File: config.mk
export PLATFORM = asap7
export DESIGN_NAME = wall_slice_scaler
export DESIGN_NICKNAME = d
export VERILOG_FILES = /design/src/rtl/wall_slice_scaler_pkg.sv /design/src/rtl/wall_slice_scaler_seq_divider.sv /design/src/rtl/wall_slice_scaler.sv
export SDC_FILE = /design/constraint.sdc
export NUM_CORES = 1
export LEC_CHECK = 0
export BUFFER_PORTS_ARGS = -buffer_cell BUFx2_ASAP7_75t_R
export CAP_MARGIN = 20
export CORE_UTILIZATION = 55
export CORNER = WC
export CTS_CLUSTER_DIAMETER = 25
export DETAILED_ROUTE_END_ITERATION = 8
export HOLD_SLACK_MARGIN = 8.0
export PLACE_DENSITY = 0.74
export SETUP_SLACK_MARGIN = 2.0
export SLEW_MARGIN = 10
export SYNTH_ARGS = -nofsm -noshare
export SYNTH_HDL_FRONTEND = slang
export SYNTH_SLANG_ARGS = --single-unit
File: constraint.sdc
# times in ps, capacitances in fF
create_clock -name clk -period 1130 [get_ports clk]
set_clock_uncertainty 10 [all_clocks]
set_input_delay 56.5 -clock clk [delete_from_list [all_inputs] [get_ports clk]]
set_output_delay 56.5 -clock clk [all_outputs]
set_load 1 [all_outputs]
File: src/rtl/wall_slice_scaler_pkg.sv
// Shared fixed-point parameters, FSM encoding and slice record for the wall slice scaler.
package wall_slice_scaler_pkg;

    localparam int unsigned H_VIS  = 640;
    localparam int unsigned HALF_W = 320;
    localparam int unsigned HK     = 8;
    localparam int unsigned UF     = 12;

    localparam int unsigned VD_W   = 16;   // vdist, UQ7.9
    localparam int unsigned UACC_W = 18;   // u accumulator, [5:-UF]
    localparam int unsigned DIV_W  = 18;
    localparam int unsigned HV_W   = 9;
    localparam int unsigned HPOS_W = 10;

    localparam logic [DIV_W-1:0]  DIVIDEND = DIV_W'(1 << (HK + 9));
    localparam logic [UACC_W-1:0] U0_FULL  = UACC_W'(32 << UF);

    typedef enum logic [2:0] {
        ST_IDLE,
        ST_LOAD,
        ST_DIV,
        ST_FIN,
        ST_READY
    } state_t;

    typedef struct packed {
        logic [HV_W-1:0]   h;
        logic [UACC_W-1:0] u0;
        logic [VD_W-1:0]   step;
        logic              side;
        logic [5:0]        tex;
    } slice_t;

    // HALF_W * v as 256v + 64v, kept modulo 2^UACC_W
    function automatic logic [UACC_W-1:0] halfWTimes(input logic [VD_W-1:0] v);
        logic [UACC_W-1:0] w;
        w = UACC_W'(v);
        return (w << 8) + (w << 6);
    endfunction

endpackage

File: src/rtl/wall_slice_scaler_seq_divider.sv
// Restoring divider, one quotient bit per cycle, with start/busy/done handshake.
module seq_divider
    import wall_slice_scaler_pkg::*;
(
    input  logic             clk,
    input  logic             reset,
    input  logic             start,
    input  logic [DIV_W-1:0] dividend,
    input  logic [DIV_W-1:0] divisor,
    output logic             busy,
    output logic             done,
    output logic [DIV_W-1:0] quotient
);

    logic [DIV_W-1:0] rem;
    logic [DIV_W-1:0] dvd;
    logic [4:0]       cnt;
    logic [DIV_W:0]   shifted;
    logic [DIV_W:0]   diff;
    logic             fits;

    always_comb begin
        shifted = {rem, dvd[DIV_W-1]};
        fits    = shifted >= {1'b0, divisor};
        diff    = shifted - {1'b0, divisor};
    end

    always_ff @(posedge clk or posedge reset) begin
        if (reset) begin
            rem      <= '0;
            dvd      <= '0;
            cnt      <= '0;
            busy     <= 1'b0;
            done     <= 1'b0;
            quotient <= '0;
        end else begin
            done <= 1'b0;
            if (start) begin
                rem      <= '0;
                dvd      <= dividend;
                quotient <= '0;
                cnt      <= 5'(DIV_W);
                busy     <= 1'b1;
            end else if (busy) begin
                rem      <= fits ? diff[DIV_W-1:0] : shifted[DIV_W-1:0];
                dvd      <= {dvd[DIV_W-2:0], 1'b0};
                quotient <= {quotient[DIV_W-2:0], fits};
                cnt      <= cnt - 5'd1;
                if (cnt == 5'd1) begin
                    busy <= 1'b0;
                    done <= 1'b1;
                end
            end
        end
    end

endmodule

File: src/rtl/wall_slice_scaler.sv
// Converts the tracer's per-line distance into a double-buffered wall slice
// and walks the texture u coordinate along the scanline.
module wall_slice_scaler
    import wall_slice_scaler_pkg::*;
(
    input  logic              clk,
    input  logic              reset,
    input  logic              hmax,
    input  logic [HPOS_W-1:0] hpos,
    input  logic [VD_W-1:0]   i_vdist,
    input  logic              i_side,
    input  logic [5:0]        i_tex,
    output logic              o_wall,
    output logic              o_side,
    output logic [5:0]        o_tex_u,
    output logic [5:0]        o_tex_v,
    output logic              o_late
);

    state_t           state, stateNext;
    slice_t           shadow, active;
    logic             shadowZero;
    logic             divStart, divBusy, divDone;
    logic [DIV_W-1:0] divQuot;
    logic             finSat;
    logic [HV_W-1:0]  finH;
    logic [UACC_W-1:0] finU0;
    logic             inFlight;

    seq_divider u_div (
        .clk      (clk),
        .reset    (reset),
        .start    (divStart),
        .dividend (DIVIDEND),
        .divisor  (DIV_W'(i_vdist)),
        .busy     (divBusy),
        .done     (divDone),
        .quotient (divQuot)
    );

    always_ff @(posedge clk or posedge reset) begin
        if (reset) state <= ST_IDLE;
        else       state <= stateNext;
    end

    // The state entered on hmax is the cycle the tracer result is valid, so LOAD samples it directly.
    always_comb begin
        stateNext = state;
        divStart  = 1'b0;
        case (state)
            ST_IDLE, ST_READY: stateNext = state;
            ST_LOAD: begin
                if (i_vdist == '0) begin
                    stateNext = ST_FIN;
                end else begin
                    stateNext = ST_DIV;
                    divStart  = 1'b1;
                end
            end
            ST_DIV:  if (divDone && !divBusy) stateNext = ST_FIN;
            ST_FIN:  stateNext = ST_READY;
            default: stateNext = ST_IDLE;
        endcase
        if (hmax) stateNext = ST_LOAD;
    end

    always_comb begin
        inFlight = (state == ST_LOAD) || (state == ST_DIV) || (state == ST_FIN);
        finSat   = shadowZero || (divQuot >= DIV_W'(HALF_W));
        finH     = finSat ? HV_W'(HALF_W) : divQuot[HV_W-1:0];
        finU0    = finSat ? (U0_FULL - halfWTimes(shadow.step)) : '0;
    end

    always_ff @(posedge clk or posedge reset) begin
        if (reset) begin
            shadow     <= '0;
            active     <= '0;
            shadowZero <= 1'b0;
            o_late     <= 1'b0;
        end else begin
            if (state == ST_LOAD) begin
                shadow.step <= i_vdist;
                shadow.side <= i_side;
                shadow.tex  <= i_tex;
                shadowZero  <= (i_vdist == '0);
            end
            if (state == ST_FIN) begin
                shadow.h  <= finH;
                shadow.u0 <= finU0;
            end
            if (hmax) begin
                if (inFlight) begin
                    active <= '{h: HV_W'(HALF_W), u0: '0, step: '0,
                                side: shadow.side, tex: shadow.tex};
                    o_late <= 1'b1;
                end else begin
                    active <= shadow;
                end
            end
        end
    end

    logic [HPOS_W-1:0] spanLo, spanHi;
    logic              inWall;
    logic [UACC_W-1:0] uAcc, uCur, uNext;
    logic [UACC_W:0]   uSum;

    always_comb begin
        spanLo = HPOS_W'(HALF_W) - HPOS_W'(active.h);
        spanHi = HPOS_W'(HALF_W) + HPOS_W'(active.h);
        inWall = (hpos >= spanLo) && (hpos < spanHi) && (hpos < HPOS_W'(H_VIS));
        uCur   = (hpos == spanLo) ? active.u0 : uAcc;
        uSum   = (UACC_W+1)'(uCur) + (UACC_W+1)'(active.step);
        uNext  = uSum[UACC_W] ? '1 : uSum[UACC_W-1:0];
    end

    always_ff @(posedge clk or posedge reset) begin
        if (reset) begin
            o_wall  <= 1'b0;
            o_side  <= 1'b0;
            o_tex_u <= '0;
            o_tex_v <= '0;
            uAcc    <= '0;
        end else if (inWall) begin
            o_wall  <= 1'b1;
            o_side  <= active.side;
            o_tex_u <= uCur[UACC_W-1:UF];
            o_tex_v <= active.tex;
            uAcc    <= uNext;
        end else begin
            o_wall  <= 1'b0;
            o_tex_u <= '0;
            o_tex_v <= '0;
        end
    end

endmodule
# Word-level counts from Yosys, hierarchy flattened
# Index checks and enable logic that the tools add are counted.
word_totals:
  register_bits: 198
  input_bits: 36
  wordCells: 86
classes:
  n_addsub: 7
  n_lt_le_gt_ge: 5
  n_eq_ne: 8
  muxes: 29
  reduce_logical: 13
op_table:
  columns: ["operator", "n"]
  rows:
  - ["$mux W18", 10]
  - ["$mux W50", 1]
  - ["$add A18 B16 Y19", 1]
  - ["$ge A19 B16 Y1", 1]
  - ["$add A18 B18 Y18", 1]
  - ["$ge A18 B9 Y1 const B", 1]
  - ["$sub A18 B16 Y18", 1]
  - ["$sub A18 B18 Y18 const A", 1]
  - ["$logic_not A16 Y1", 1]
  - ["$mux W6", 2]
  - ["$pmux W3 S4", 1]
  - ["$add A9 B9 Y10 const A", 1]
  - ["$eq A10 B10 Y1", 1]
  - ["$ge A10 B10 Y1", 1]
  - ["$lt A10 B10 Y1", 1]
  - ["$lt A10 B10 Y1 const B", 1]
  - ["$mux W1", 10]
  - ["$mux W5", 2]
  - ["$sub A9 B9 Y10 const A", 1]
  - ["$mux W9", 1]
  - ["$eq A3 B2 Y1 const B", 2]
  - ["$mux W3", 2]
  - ["$eq A5 B1 Y1 const B", 1]
  - ["$sub A5 B1 Y5 const B", 1]
  - ["11 further kinds", 16]

# Longest topological paths before layout
# Gate-level depths: netlist of the first run.
depth:
  depth_word: 5
  mapped_depth: 22
  ltp_nobuf: 17

# By module
# A second synthesis of the first run with hierarchy kept.
hier_totals:
  cells_unflattened: 1475
  area_unflattened_um2: 200.781
modules_own_cells:
  columns: ["module", "instances", "cells_per_inst", "area_per_inst_um2", "seq_area_each_um2"]
  rows:
  - ["wall_slice_scaler", 1, 929, 127.896, 47.385]
  - ["seq_divider", 1, 546, 72.885, 23.124]

# Worst setup path after synthesis of the first run
# No wires, ideal clock.
synth_path:
  path_kind: "register to register"
  startpoint: "register active[43] (netlist name)"
  endpoint: "register uAcc[5]"
  setup_ps: 11.2
  t_arrival_ps: 1059.7
  t_required_ps: 1108.8
  setup_slack_ps: 49.1
  stages_incl_launch_ff: 23
  cell_sequence: "DFFASRHQNx1 -> AND4x1 -> BUFx6f -> AO21x2 -> BUFx6f -> AOI21x1 -> AND5x1 -> AND3x1 -> BUFx2 -> BUFx2 -> NOR2x1 -> FAx1 -> AO221x1 -> OA21x2 -> AO21x1 -> AO21x1 -> AO21x1 -> AO211x2 -> AOI211x1 -> OR2x2 -> AO221x1 -> OA211x2 -> BUFx2"
synth_between:
  elab_chain_len: 5
  elab_cells_between_ends: 10
  classes_between: "add/sub: 3; order compare: 2; eq/ne: 1; mux: 2; reduce/logical: 2"
synth_lines:
  columns: ["element", "line", "text"]
  rows:
  - ["from (decl)", "wall_slice_scaler.sv:21", "slice_t shadow, active;"]
  - ["from (signal assigned)", "wall_slice_scaler.sv:93", "active <= '{h: HV_W'(HALF_W), u0: '0, step: '0,"]
  - ["from (signal assigned)", "wall_slice_scaler.sv:97", "active <= shadow;"]
  - ["$sub A9 B9 Y10", "wall_slice_scaler.sv:109", "spanLo = HPOS_W'(HALF_W) - HPOS_W'(active.h);"]
  - ["$eq A10 B10 Y1", "wall_slice_scaler.sv:112", "uCur = (hpos == spanLo) ? active.u0 : uAcc;"]
  - ["$mux W18", "wall_slice_scaler.sv:112", null]
  - ["$add A18 B16 Y19", "wall_slice_scaler.sv:113", "uSum = (UACC_W+1)'(uCur) + (UACC_W+1)'(active.step);"]
  - ["$mux W18", "wall_slice_scaler.sv:114", "uNext = uSum[UACC_W] ? '1 : uSum[UACC_W-1:0];"]
  - ["to (signal assigned)", "wall_slice_scaler.sv:129", "uAcc <= uNext;"]
  - ["to (decl)", "wall_slice_scaler.sv:105", "logic [UACC_W-1:0] uAcc, uCur, uNext;"]
# Parallel ways exist; a longest one is shown, timed or not.
# A chain may end at the register's enable or synchronous reset.

# Worst setup path in the final report of the first run
layout_path:
  startpoint: "register active[42] (netlist name)"
  endpoint: "register uAcc[5]"
# Same word-level chain as after synthesis.

==> impl_metrics.tcl, run 1 <==
set metrics [dict create \
    p_per_area_mw_per_mm2 3605 \
    vdd_ir_drop_max_v 0.001348 \
    viasPerCell 7.649 \
    cts_buffer_depth 2 \
    grt_pass1_wl_um 5637 \
    layout-drive-gt1-share 0.3772 \
    synthArstFlopShare 1.000 \
    gp_routability_congestion 0.5705 \
    yosysUniqueCellTypes 43 \
    clkTransAtPathRegs_ps 29 \
    grtUsageTotal 0.1030 \
    netlist_instances 1362 \
    clk_latency_ps 132 \
    detail_route.wl_per_cell_um 2.065 \
    cts_buffers 17 \
    min_from "i_vdist[12]" \
    setup-violations-final 0 \
    drt_iter0_markers 427 \
    grt_max_degree 77 \
    tritoncts "done" \
    reg2reg_depth 17 \
    dp.cells 1580 \
    placed_area_um2 190.8 \
    cts_resized 0 \
    finalCriticalPeriod_ps 1047 \
    ys.flop_type "DFFASRHQNx1" \
    clock_sinks 169 \
    dieArea_um2 416.3 \
    ff2ff_setup_slack_ps 83 \
    reg2reg_from "active[42]$_DFFE_PP0P_" \
    synthToLayoutAreaGrowth_pct 8.296 \
    dr.pass1.iters 4 \
    finalPower_mw 0.7273 \
    ios 51 \
    ys_seq_area_frac 0.3439 \
    worst_slew_pin_slew_ps 235.5 \
    tns_ps 0 \
    slew_headroom 0.2641 \
    place_hpwl_um 2504 \
    grt_pass1_vias 11570 \
    hold_depth 4 \
    num_rows 67 \
    arrival_ps 1154 \
    final_cells 1669 \
    die_w_um 20.40 \
    io_buffers 50 \
    avgSynthCellArea_um2 0.1368 \
    post_cts.repair.setup_buffers 0 \
    timing.rr.end "uAcc[5]$_DFFE_PP0P_" \
    clock-root-buffer "BUFx4" \
    clock.fmax_ghz 0.9554 \
    htree_levels 4 \
    die_h_um 20.40 \
    max_cap_viol_count 0 \
    finalCritPeriodShare 0.9263 \
    wl_um 3447 \
    num_antenna_cells 0 \
    post-route-drc-count 0 \
    cp_max_fo 12 \
    hold_end "shadow[19]$_DFFE_PP0P_" \
    ys_ff_latch 169 \
    rsz0062_at_grt "false" \
    final-hold-violation-count 0 \
    postRouteAntennaNets 0 \
    synthDominantCellAreaShare 0.3439 \
    fin_area_um2 201.7 \
    startpoint_type "flip-flop" \
    syn_area_um2 186.3 \
    overflow 0 \
    hold_path.class "in -> reg" \
    cp.required_ps 1238 \
    outcome "complete, no violations" \
    yosysTopAreaCell "DFFASRHQNx1" \
    synthTopCellsByArea "DFFASRHQNx1 (34%), XNOR2x2 (5.5%), NAND2x1 (5.5%)" \
    p_leak_nw 1849 \
    worstSetupPathType "reg -> reg" \
    report.final.slew_viol_count 0 \
    layout.nets 1562 \
    core_area_um2 332.1 \
    dr_total_vias 12770 \
    yosysWarnings 1 \
    start_util 0.5609 \
    end_kind "flip-flop" \
]
-- worst max-delay path: stages, from the launching register on --
cell and delay [ps]:
DFFASRHQNx1 127, AND4x1 107, AO21x2 79, OR3x1 45, AND4x1 49, AND3x1 53, NOR2x1 34, FAx1 65
AO221x1 61, OA21x2 40, AO21x1 29, AO21x1 27, AO21x1 33, AO211x2 44, AOI211x1 58, OR2x2 66
AO221x1 48, OA211x2 55
-- routing by layer --
layer  track usage  routed length, µm  vias to the layer above
M4         0.02300                276                       47
M7               0                  0                        -
M1               -                  -                     4864
M6               0                  1                        0
M5         0.01777                 48                        2
M3          0.2127               1789                      601
M2          0.2487               1332                     7252
-- how the worst max path moves through the flow --
| stage | startpoint | to | slack [ps] | cells past startpoint |
|---|---|---|---|---|
| 2_1_floorplan | active[43]$_DFFE_PP0P_ | uAcc[5]$_DFFE_PP0P_ | 49 | 22 |
| 3_3_place_gp | active[42]$_DFFE_PP0P_ | uAcc[5]$_DFFE_PP0P_ | 126 | 17 |
| 3_5_place_dp | active[42]$_DFFE_PP0P_ | uAcc[5]$_DFFE_PP0P_ | 105 | 17 |
| 4_1_cts | active[42]$_DFFE_PP0P_ | uAcc[5]$_DFFE_PP0P_ | 93 | 17 |
| 5_1_grt | active[42]$_DFFE_PP0P_ | uAcc[5]$_DFFE_PP0P_ | 53 | 17 |
| 6_report | active[42]$_DFFE_PP0P_ | uAcc[5]$_DFFE_PP0P_ | 83 | 17 |
-- cell usage in the layout (no fill, tap or decap), types with 13 or more instances in the layout --
| cell type | Yosys | final |
|---|---|---|
| TIEHIx1 | 1 | 169 |
| AO21x1 | 49 | 49 |
| OR5x1 | 14 | 14 |
| OAI21x1 | 24 | 24 |
| AO221x1 | 18 | 17 |
| DFFASRHQNx1 | 169 | 169 |
| OA211x2 | 80 | 80 |
| AND2x2 | 63 | 63 |
| NOR2x1 | 43 | 43 |
| OR3x1 | 49 | 49 |
| OAI22x1 | 18 | 18 |
| XNOR2x2 | 64 | 64 |
| AND5x1 | 20 | 20 |
| NAND2x1 | 117 | 117 |
| XOR2x2 | 21 | 21 |
| OA31x2 | 20 | 20 |
| BUFx2 | 139 | 123 |
| AND4x1 | 23 | 23 |
| AOI22x1 | 13 | 13 |
| OA21x2 | 69 | 69 |
| OR2x2 | 54 | 54 |
| AOI21x1 | 24 | 24 |
| AND3x1 | 31 | 31 |
| OR4x1 | 21 | 21 |
| MAJx2 | 23 | 23 |
| BUFx10 | 0 | 16 |
| INVx1 | 118 | 115 |
-- report_power, final --
| group | internal [mW] | leakage (nW) | switching [mW] |
|---|---|---|---|
| logic | 0.203 | 1350 | 0.174 |
| clock network | 0.0586 | 107 | 0.0660 |
| registers | 0.175 | 395 | 0.0483 |
-- cell families after synthesis --
family | count (synthesis) | synth area share
xor gates and xnor gates | 85 | 0.07318
adders and majority gates | 27 | 0.02058
DFF | 169 | 0.3439
buffers and inverters | 272 | 0.09228
other | 1 | 0.0002348
and+or+nand+nor | 447 | 0.2240
AOI/OAI and AO/OA | 361 | 0.2458
-- state kept, by name, indices dropped and copies added, names as in the netlist, 3 cells and up --
name            count
o_tex_u             6
o_tex_v             6
active             44
uAcc               18
shadow             44
u_div.cnt           5
state               3
u_div.quotient     18
u_div.rem          18
-- timing repair --
action                                  CTS  global route
hold buffers                             50             7
hold endpoints to repair                 92             7
endpoints found under the setup margin    0             0
-- layout make-up --
cell class                 count  area (µm²)
tie                          169       7.392
inverter                     118       5.234
fill                        1683       130.4
clock inverter                15       3.397
clock buffer                  17       3.368
multi-input combinational    920       105.0
tap                          134       3.907
timing repair buffer         127       9.375
sequential                   169       64.06
-- metrics by stage --
step	utilization	hold WS, ps	setup WS, ps
3_3_place_gp	0.5745	72.07	126.0
6_report	0.6074	17.74	83.28
4_1_cts	0.6059	8.071	93.49
2_1_floorplan	-	61.35	49.14
3_5_place_dp	0.5745	73.10	105.4
5_1_grt	0.6074	8.586	53.00
-- Yosys cell counts (all sizes together), types with 4 or more instances --
cell and number:
DFFASRHQN 169, BUF 154, INV 118, NAND2 118
OA211 80, OA21 69, XNOR2 64, AND2 63
OR2 54, AO21 50, OR3 49, NOR2 43
AND3 31, AOI21 24, OAI21 24, AND4 23
MAJ 23, AND5 21, OR4 21, XOR2 21
OA31 20, AO221 18, OAI22 18, OR5 14
AOI22 13, AO31 11, AO22 9, AO32 8
AOI221 6, NAND3 5, NOR3 5, FA 4
No activity file was read; power rests on OpenSTA's default activity.
==> run 2: changes to the inputs <==
--- a/config.mk
+++ b/config.mk
@@ -7,12 +7,12 @@
 export LEC_CHECK = 0
 export BUFFER_PORTS_ARGS = -buffer_cell BUFx2_ASAP7_75t_R
 export CAP_MARGIN = 20
-export CORE_UTILIZATION = 55
+export CORE_UTILIZATION = 60
 export CORNER = WC
 export CTS_CLUSTER_DIAMETER = 25
 export DETAILED_ROUTE_END_ITERATION = 8
 export HOLD_SLACK_MARGIN = 8.0
-export PLACE_DENSITY = 0.74
+export PLACE_DENSITY = 0.8
 export SETUP_SLACK_MARGIN = 2.0
 export SLEW_MARGIN = 10
 export SYNTH_ARGS = -nofsm -noshare
==> run 2 against run 1 <==
  * Sequential share of layout area increased by 0.34 points
  * Die area decreased by 7.5%
  * Flip-flop and latch count unchanged
  * Wire length shrank 2.0%
  * Cell count down 0.84%
  * Setup slack lost 20 ps
  * Via count is 0.82% higher
  * Worst hold slack worse by 2.6 ps
  * Core utilization is 5.1 points higher
  * Global-route usage rose by 0.47 points
  * Critical endpoint unchanged
==> impl_metrics.tcl, run 2 (synthesized netlist as in run 1, its figures left out) <==
set metrics [dict create \
    outcome "complete, no violations" \
    dr_total_vias 12870 \
    cts_buffer_depth 2 \
    setup-violations-final 0 \
    drt_iter0_markers 435 \
    cts_buffers 17 \
    grt_pass1_wl_um 5509 \
    startpoint_type "flip-flop" \
    post_cts.repair.setup_buffers 0 \
    cts_resized 0 \
    synthToLayoutAreaGrowth_pct 7.153 \
    post-route-drc-count 0 \
    postRouteAntennaNets 0 \
    finalCriticalPeriod_ps 1066 \
    layout.nets 1555 \
    layout_common_cells "DFFASRHQNx1 (169), TIEHIx1 (169), NAND2x1 (117)" \
    start_util 0.6143 \
    cp_num_buf_inv 0 \
    clkTransAtPathRegs_ps 26 \
    grtUsageTotal 0.1077 \
    p_per_area_mw_per_mm2 3595 \
    cpPeakStageDelay_ps 126 \
    dieArea_um2 384.9 \
    finalCritPeriodShare 0.9437 \
    io_buffers 50 \
    slew_headroom 0.2106 \
    viasPerCell 7.777 \
    die_h_um 19.62 \
    ff2ff_setup_slack_ps 64 \
    rsz0062_at_grt "false" \
    cp.required_ps 1237 \
    worstSetupPathType "reg -> reg" \
    placed_area_um2 190.6 \
    vdd_ir_drop_max_v 0.001309 \
    final-hold-violation-count 0 \
    grt_max_degree 69 \
    wl_m3_um 1751 \
    cpMostUsedCell "AO21x1" \
    layout-drive-gt1-share 0.3739 \
    place_hpwl_um 2451 \
    overflow 0 \
    grt_pass1_vias 11290 \
    cp_max_fo 12 \
    clk_latency_ps 132 \
    clock-root-buffer "BUFx4" \
    num_rows 64 \
    p_leak_nw 1832 \
    wl_um 3377 \
    max_cap_viol_count 0 \
    fin_area_um2 199.6 \
    arrival_ps 1173 \
    crit_slowest_cell "DFFASRHQNx1" \
    num_antenna_cells 0 \
    drt-m2-wl_um 1260 \
    gp_routability_congestion 0.5688 \
    end_kind "flip-flop" \
    clock.fmax_ghz 0.9377 \
    worst_slew_pin_slew_ps 252.6 \
    htree_levels 4 \
    clock_sinks 169 \
    report.final.slew_viol_count 0 \
    die_w_um 19.62 \
    tritoncts "done" \
    ios 51 \
    hold_path.class "in -> reg" \
    dr.pass1.iters 4 \
    core_area_um2 303.3 \
    worstPathCellList "AND4x1, AO21x2, OR3x1, AND4x1, AND3x1, NOR2x1, FAx1, AO221x1, OA21x2, AO21x1, AO21x1, AO21x1, AO211x2, AOI211x1, OR2x2, AO221x1, OA211x2" \
    tns_ps 0 \
    route.top_layer_used "M5" \
    reg_top3 "active x44, shadow x44" \
    cp_top_family "compound AO/OA/AOI/OAI gates" \
    wl_m4_um 320 \
    detail_route.wl_per_cell_um 2.040 \
]
## run 2: changes by cell type in the layout (fill, tap and decap cells not counted), sizes merged
cell / before / now
BUF: 144 / 138
CKINVDC: 7 / 2
INV: 126 / 129
## run 2: layout make-up
type	count	area (µm²)
Clock inverter	13	1.764
Multi-Input combinational cell	920	105.0
Tie cell	169	7.392
Sequential cell	169	64.06
Timing Repair Buffer	120	8.850
Tap cell	128	3.732
Inverter	118	5.234
Clock buffer	18	3.572
Fill cell	1564	103.6
## run 2: repair_timing
item,in CTS,in global routing
setup endpoints to repair,0,0
endpoints found under the hold margin,97,5
hold buffers,46,5
## run 2: worst paths after layout
check                                          to                    from  cells after the start
min reg2reg                    o_late$_DFFE_PP0P_      o_late$_DFFE_PP0P_                      1
max in group asynchronous     uAcc[2]$_DFFE_PP0P_                   reset                      5
max reg2reg                   uAcc[5]$_DFFE_PP0P_  active[43]$_DFFE_PP0P_                     17
max                           uAcc[5]$_DFFE_PP0P_  active[43]$_DFFE_PP0P_                     17
min                        shadow[18]$_DFFE_PP0P_             i_vdist[11]                      4
min in group asynchronous   shadow[5]$_DFFE_PP0P_                   reset                      4
## run 2: stage by stage
step | std cells | setup slack (ps) | hold WS, ps | utilization | power (mW)
finish | 1655 | 63.58 | 15.10 | 0.6582 | 0.7176
global route | 1655 | 33.50 | 8.000 | 0.6582 | 0.7430
CTS | 1650 | 72.90 | 8.385 | 0.6570 | 0.7162
detailed placement | 1573 | 82.28 | 71.29 | 0.6284 | 0.5990
global placement | 1573 | 97.22 | 71.78 | 0.6284 | 0.5942
floorplan | 1530 | 49.14 | 61.35 | - | 0.5819
## run 2: routing by layer
layer  global-route usage  up-vias
M7                      0        -
M6                      0        0
M5                0.01779        0
M4                0.02455       55
M3                 0.2228      765
M2                 0.2593     7202
M1                      -     4849
## run 2: report_power, final
group          switching, mW  internal [mW]
clock network         0.0577         0.0576
logic                  0.173          0.203
registers             0.0491          0.176
## run 2: worst reg2reg max path: cells and delay by family (launching register included)
kind,cells,stage delay [ps]
fa+ha+maj,1,66
simple gates,6,378
flops,1,126
compound gates,10,475
==> run 3: changes to the inputs <==
--- a/config.mk
+++ b/config.mk
@@ -5,14 +5,14 @@
 export SDC_FILE = /design/constraint.sdc
 export NUM_CORES = 1
 export LEC_CHECK = 0
+export ABC_AREA = 1
 export BUFFER_PORTS_ARGS = -buffer_cell BUFx2_ASAP7_75t_R
 export CAP_MARGIN = 20
-export CORE_UTILIZATION = 60
+export CORE_UTILIZATION = 35
 export CORNER = WC
 export CTS_CLUSTER_DIAMETER = 25
 export DETAILED_ROUTE_END_ITERATION = 8
 export HOLD_SLACK_MARGIN = 8.0
-export PLACE_DENSITY = 0.8
 export SETUP_SLACK_MARGIN = 2.0
 export SLEW_MARGIN = 10
 export SYNTH_ARGS = -nofsm -noshare
==> run 3 against run 2 <==
  * Clock power up 42%
  * Area after synthesis down 2.4%
  * First-iteration DRC count down 36%
  * Sequential power up 3%
  * Worst hold slack worse by 5.2 ps
  * Wire length up 2.5%
  * Fmax up 4.5%
  * Flip-flop and latch count unchanged
  * Largest power group unchanged
  * Highest routed layer unchanged
==> impl_metrics.tcl, run 3 <==
set metrics [dict create \
    overflow 0 \
    synthArstFlopShare 1.000 \
    synth_common_cells "INVx1 (174), DFFASRHQNx1 (169), OAI21x1 (158)" \
    cp_top_family "simple AND/OR/NAND/NOR gates" \
    layout_common_cells "INVx1 (171), DFFASRHQNx1 (169), TIEHIx1 (169)" \
    io_buffers 50 \
    p_per_area_mw_per_mm2 4490 \
    hold_buffers 56 \
    yosysMostFrequentCell "INVx1" \
    finalCritPeriodShare 0.9034 \
    slew_headroom 0.2773 \
    tns_ps 0 \
    setup_ws_ps 109.2 \
    max_cap_viol_count 0 \
    p_leak_nw 1902 \
    cts_buffers 17 \
    worstSetupPathType "reg -> reg" \
    rsz0062_at_grt "false" \
    post-route-drc-count 0 \
    p_sw_frac 0.4531 \
    cp.required_ps 1195 \
    die_w_um 24.79 \
    syn_area_um2 181.8 \
    layout-drive-gt1-share 0.2076 \
    clock.fmax_ghz 0.9796 \
    pwr-share-comb 0.573 \
    postRouteAntennaNets 0 \
    num_antenna_cells 0 \
    detail_route.wl_per_cell_um 1.947 \
    outcome "complete, no violations" \
    setup-violations-final 0 \
    worst_slew_pin_slew_ps 231.3 \
    layout.nets 1636 \
    yosysTopAreaCell "DFFASRHQNx1" \
    dpl_worst_slack_ps 110.2 \
    synthToLayoutAreaGrowth_pct 13.34 \
    ys_ff_latch 169 \
    timing.rr.end "uAcc[1]$_DFFE_PP0P_" \
    synthTopCellsByArea "DFFASRHQNx1 (35%), OAI21x1 (10%), NOR2x1 (7.2%)" \
    htree_levels 4 \
    hold_slack_ps 9.906 \
    end_kind "flip-flop" \
    ys.flop_type "DFFASRHQNx1" \
    netlist_instances 1352 \
    core_area_um2 515.6 \
    ios 51 \
    vdd_ir_drop_max_v 0.001223 \
    cpPeakStageDelay_ps 128 \
    drt_iter0_markers 280 \
    final_cells 1777 \
    pwr-share-seq 0.250 \
    grt_pass1_wl_um 5684 \
    hold_end "active[11]$_DFFE_PP0P_" \
    hold_path.class "in -> reg" \
    die_h_um 24.79 \
    post_cts.repair.setup_buffers 0 \
    hold_depth 3 \
    worstPathCellList "NAND2x1, NOR2x2, AOI21x1, XOR2x2, NOR2x1, NOR2x2, NAND2x2, BUFx3, OAI21x1, NOR2x1, AOI21x1, INVx1, AOI21x1, NOR2x1, OAI21x1, AOI21x1, INVx4, AOI22x1" \
    cp_max_fo 14 \
    power_frac_clock 0.176 \
    synthDominantCellAreaShare 0.3525 \
    cts_resized 0 \
    reg_top3 "active x44, shadow x44" \
    start_util 0.3525 \
    dp.cells 1689 \
    startpoint_type "flip-flop" \
    min_from "hmax" \
    viasPerCell 6.868 \
    ys_seq_area_frac 0.3525 \
    finalCriticalPeriod_ps 1021 \
    clock_sinks 169 \
    reg2reg_depth 18 \
    clkTransAtPathRegs_ps 22 \
    crit_slowest_cell "DFFASRHQNx1" \
    final-hold-violation-count 0 \
    reg2reg_from "active[44]$_DFFE_PP0P_" \
    report.final.slew_viol_count 0 \
    dr.pass1.iters 4 \
    grt_pass1_vias 11370 \
    yosysUniqueCellTypes 41 \
    cts_buffer_depth 2 \
    arrival_ps 1086 \
    grt_max_degree 66 \
    clk_latency_ps 121 \
    final_common_cell "INVx1" \
    gp_routability_congestion 0.5432 \
    avgSynthCellArea_um2 0.1344 \
    tritoncts "done" \
    grtUsageTotal 0.07119 \
    intPower_mw 0.5041 \
    wl_um 3460 \
    dr_total_vias 12200 \
    dieArea_um2 614.5 \
    ff2ff_setup_slack_ps 109 \
    cpMostUsedCell "AOI21x1" \
    clock-root-buffer "BUFx8" \
    cp_num_buf_inv 3 \
    yosysWarnings 1 \
    num_rows 84 \
    p_sw_mw 0.4191 \
    place_hpwl_um 2642 \
    finalPower_mw 0.9251 \
]
[run 3: logic make-up after synthesis]
group / after synthesis / share of synthesized area
adders and majority gates: 7 / 0.006658
DFF: 169 / 0.3525
xor gates and xnor gates: 61 / 0.05382
AOI/OAI and AO/OA: 418 / 0.2618
buffers and inverters: 243 / 0.07676
other: 1 / 0.0002406
and+or+nand+nor: 453 / 0.2483
[run 3: how the worst max path moves through the flow]
stage,slack [ps],startpoint,endpoint,cells past startpoint
after floorplan,155,active[41]$_DFFE_PP0P_,uAcc[0]$_DFFE_PP0P_,21
after global placement,128,active[44]$_DFFE_PP0P_,uAcc[1]$_DFFE_PP0P_,18
after detailed placement,110,active[44]$_DFFE_PP0P_,uAcc[0]$_DFFE_PP0P_,18
after CTS,105,active[44]$_DFFE_PP0P_,uAcc[1]$_DFFE_PP0P_,18
after global routing,65,active[44]$_DFFE_PP0P_,uAcc[1]$_DFFE_PP0P_,18
final,109,active[44]$_DFFE_PP0P_,uAcc[1]$_DFFE_PP0P_,18
[run 3: area by class of cell]
class | count | area, µm²
tie cells | 169 | 7.392
fillers | 2518 | 309.6
inverters | 176 | 7.829
multi-input cells | 939 | 103.7
well taps | 168 | 4.899
flip-flops and latches | 169 | 64.06
repair buffers | 124 | 9.185
clock inverters | 13 | 3.222
clock buffers | 19 | 5.715
[run 3: stage by stage]
step                      instance area [µm²]  utilization
after floorplan                         189.1            -
after global placement                  193.0       0.3743
after detailed placement                193.0       0.3743
after CTS                               206.0       0.3996
after global routing                    206.0       0.3996
final                                   206.0       0.3996
[run 3: worst min-delay path: cells and delay by family]
kind | cells | cell delay [ps]
AOI/OAI and AO/OA | 1 | 23
buffers and inverters | 2 | 78
[run 3: routing by layer]
metal | track usage | up-vias | routed length, µm | share of wire
M7 | 0 | - | 0 | 0
M6 | 0 | 0 | 0 | 0
M5 | 0.01783 | 0 | 59 | 0.017
M4 | 0.01678 | 54 | 194 | 0.056
M3 | 0.1383 | 442 | 1704 | 0.49
M2 | 0.1744 | 6930 | 1502 | 0.43
M1 | - | 4778 | - | -
[run 3: power groups by stage]
stage                     sequential (mW)  clock, mW  combinational [mW]
after floorplan                     0.222          0               0.494
after global placement              0.234          0               0.525
after detailed placement            0.234          0               0.530
after CTS                           0.232      0.165               0.534
after global routing                0.236      0.170               0.561
final                               0.232      0.163               0.530
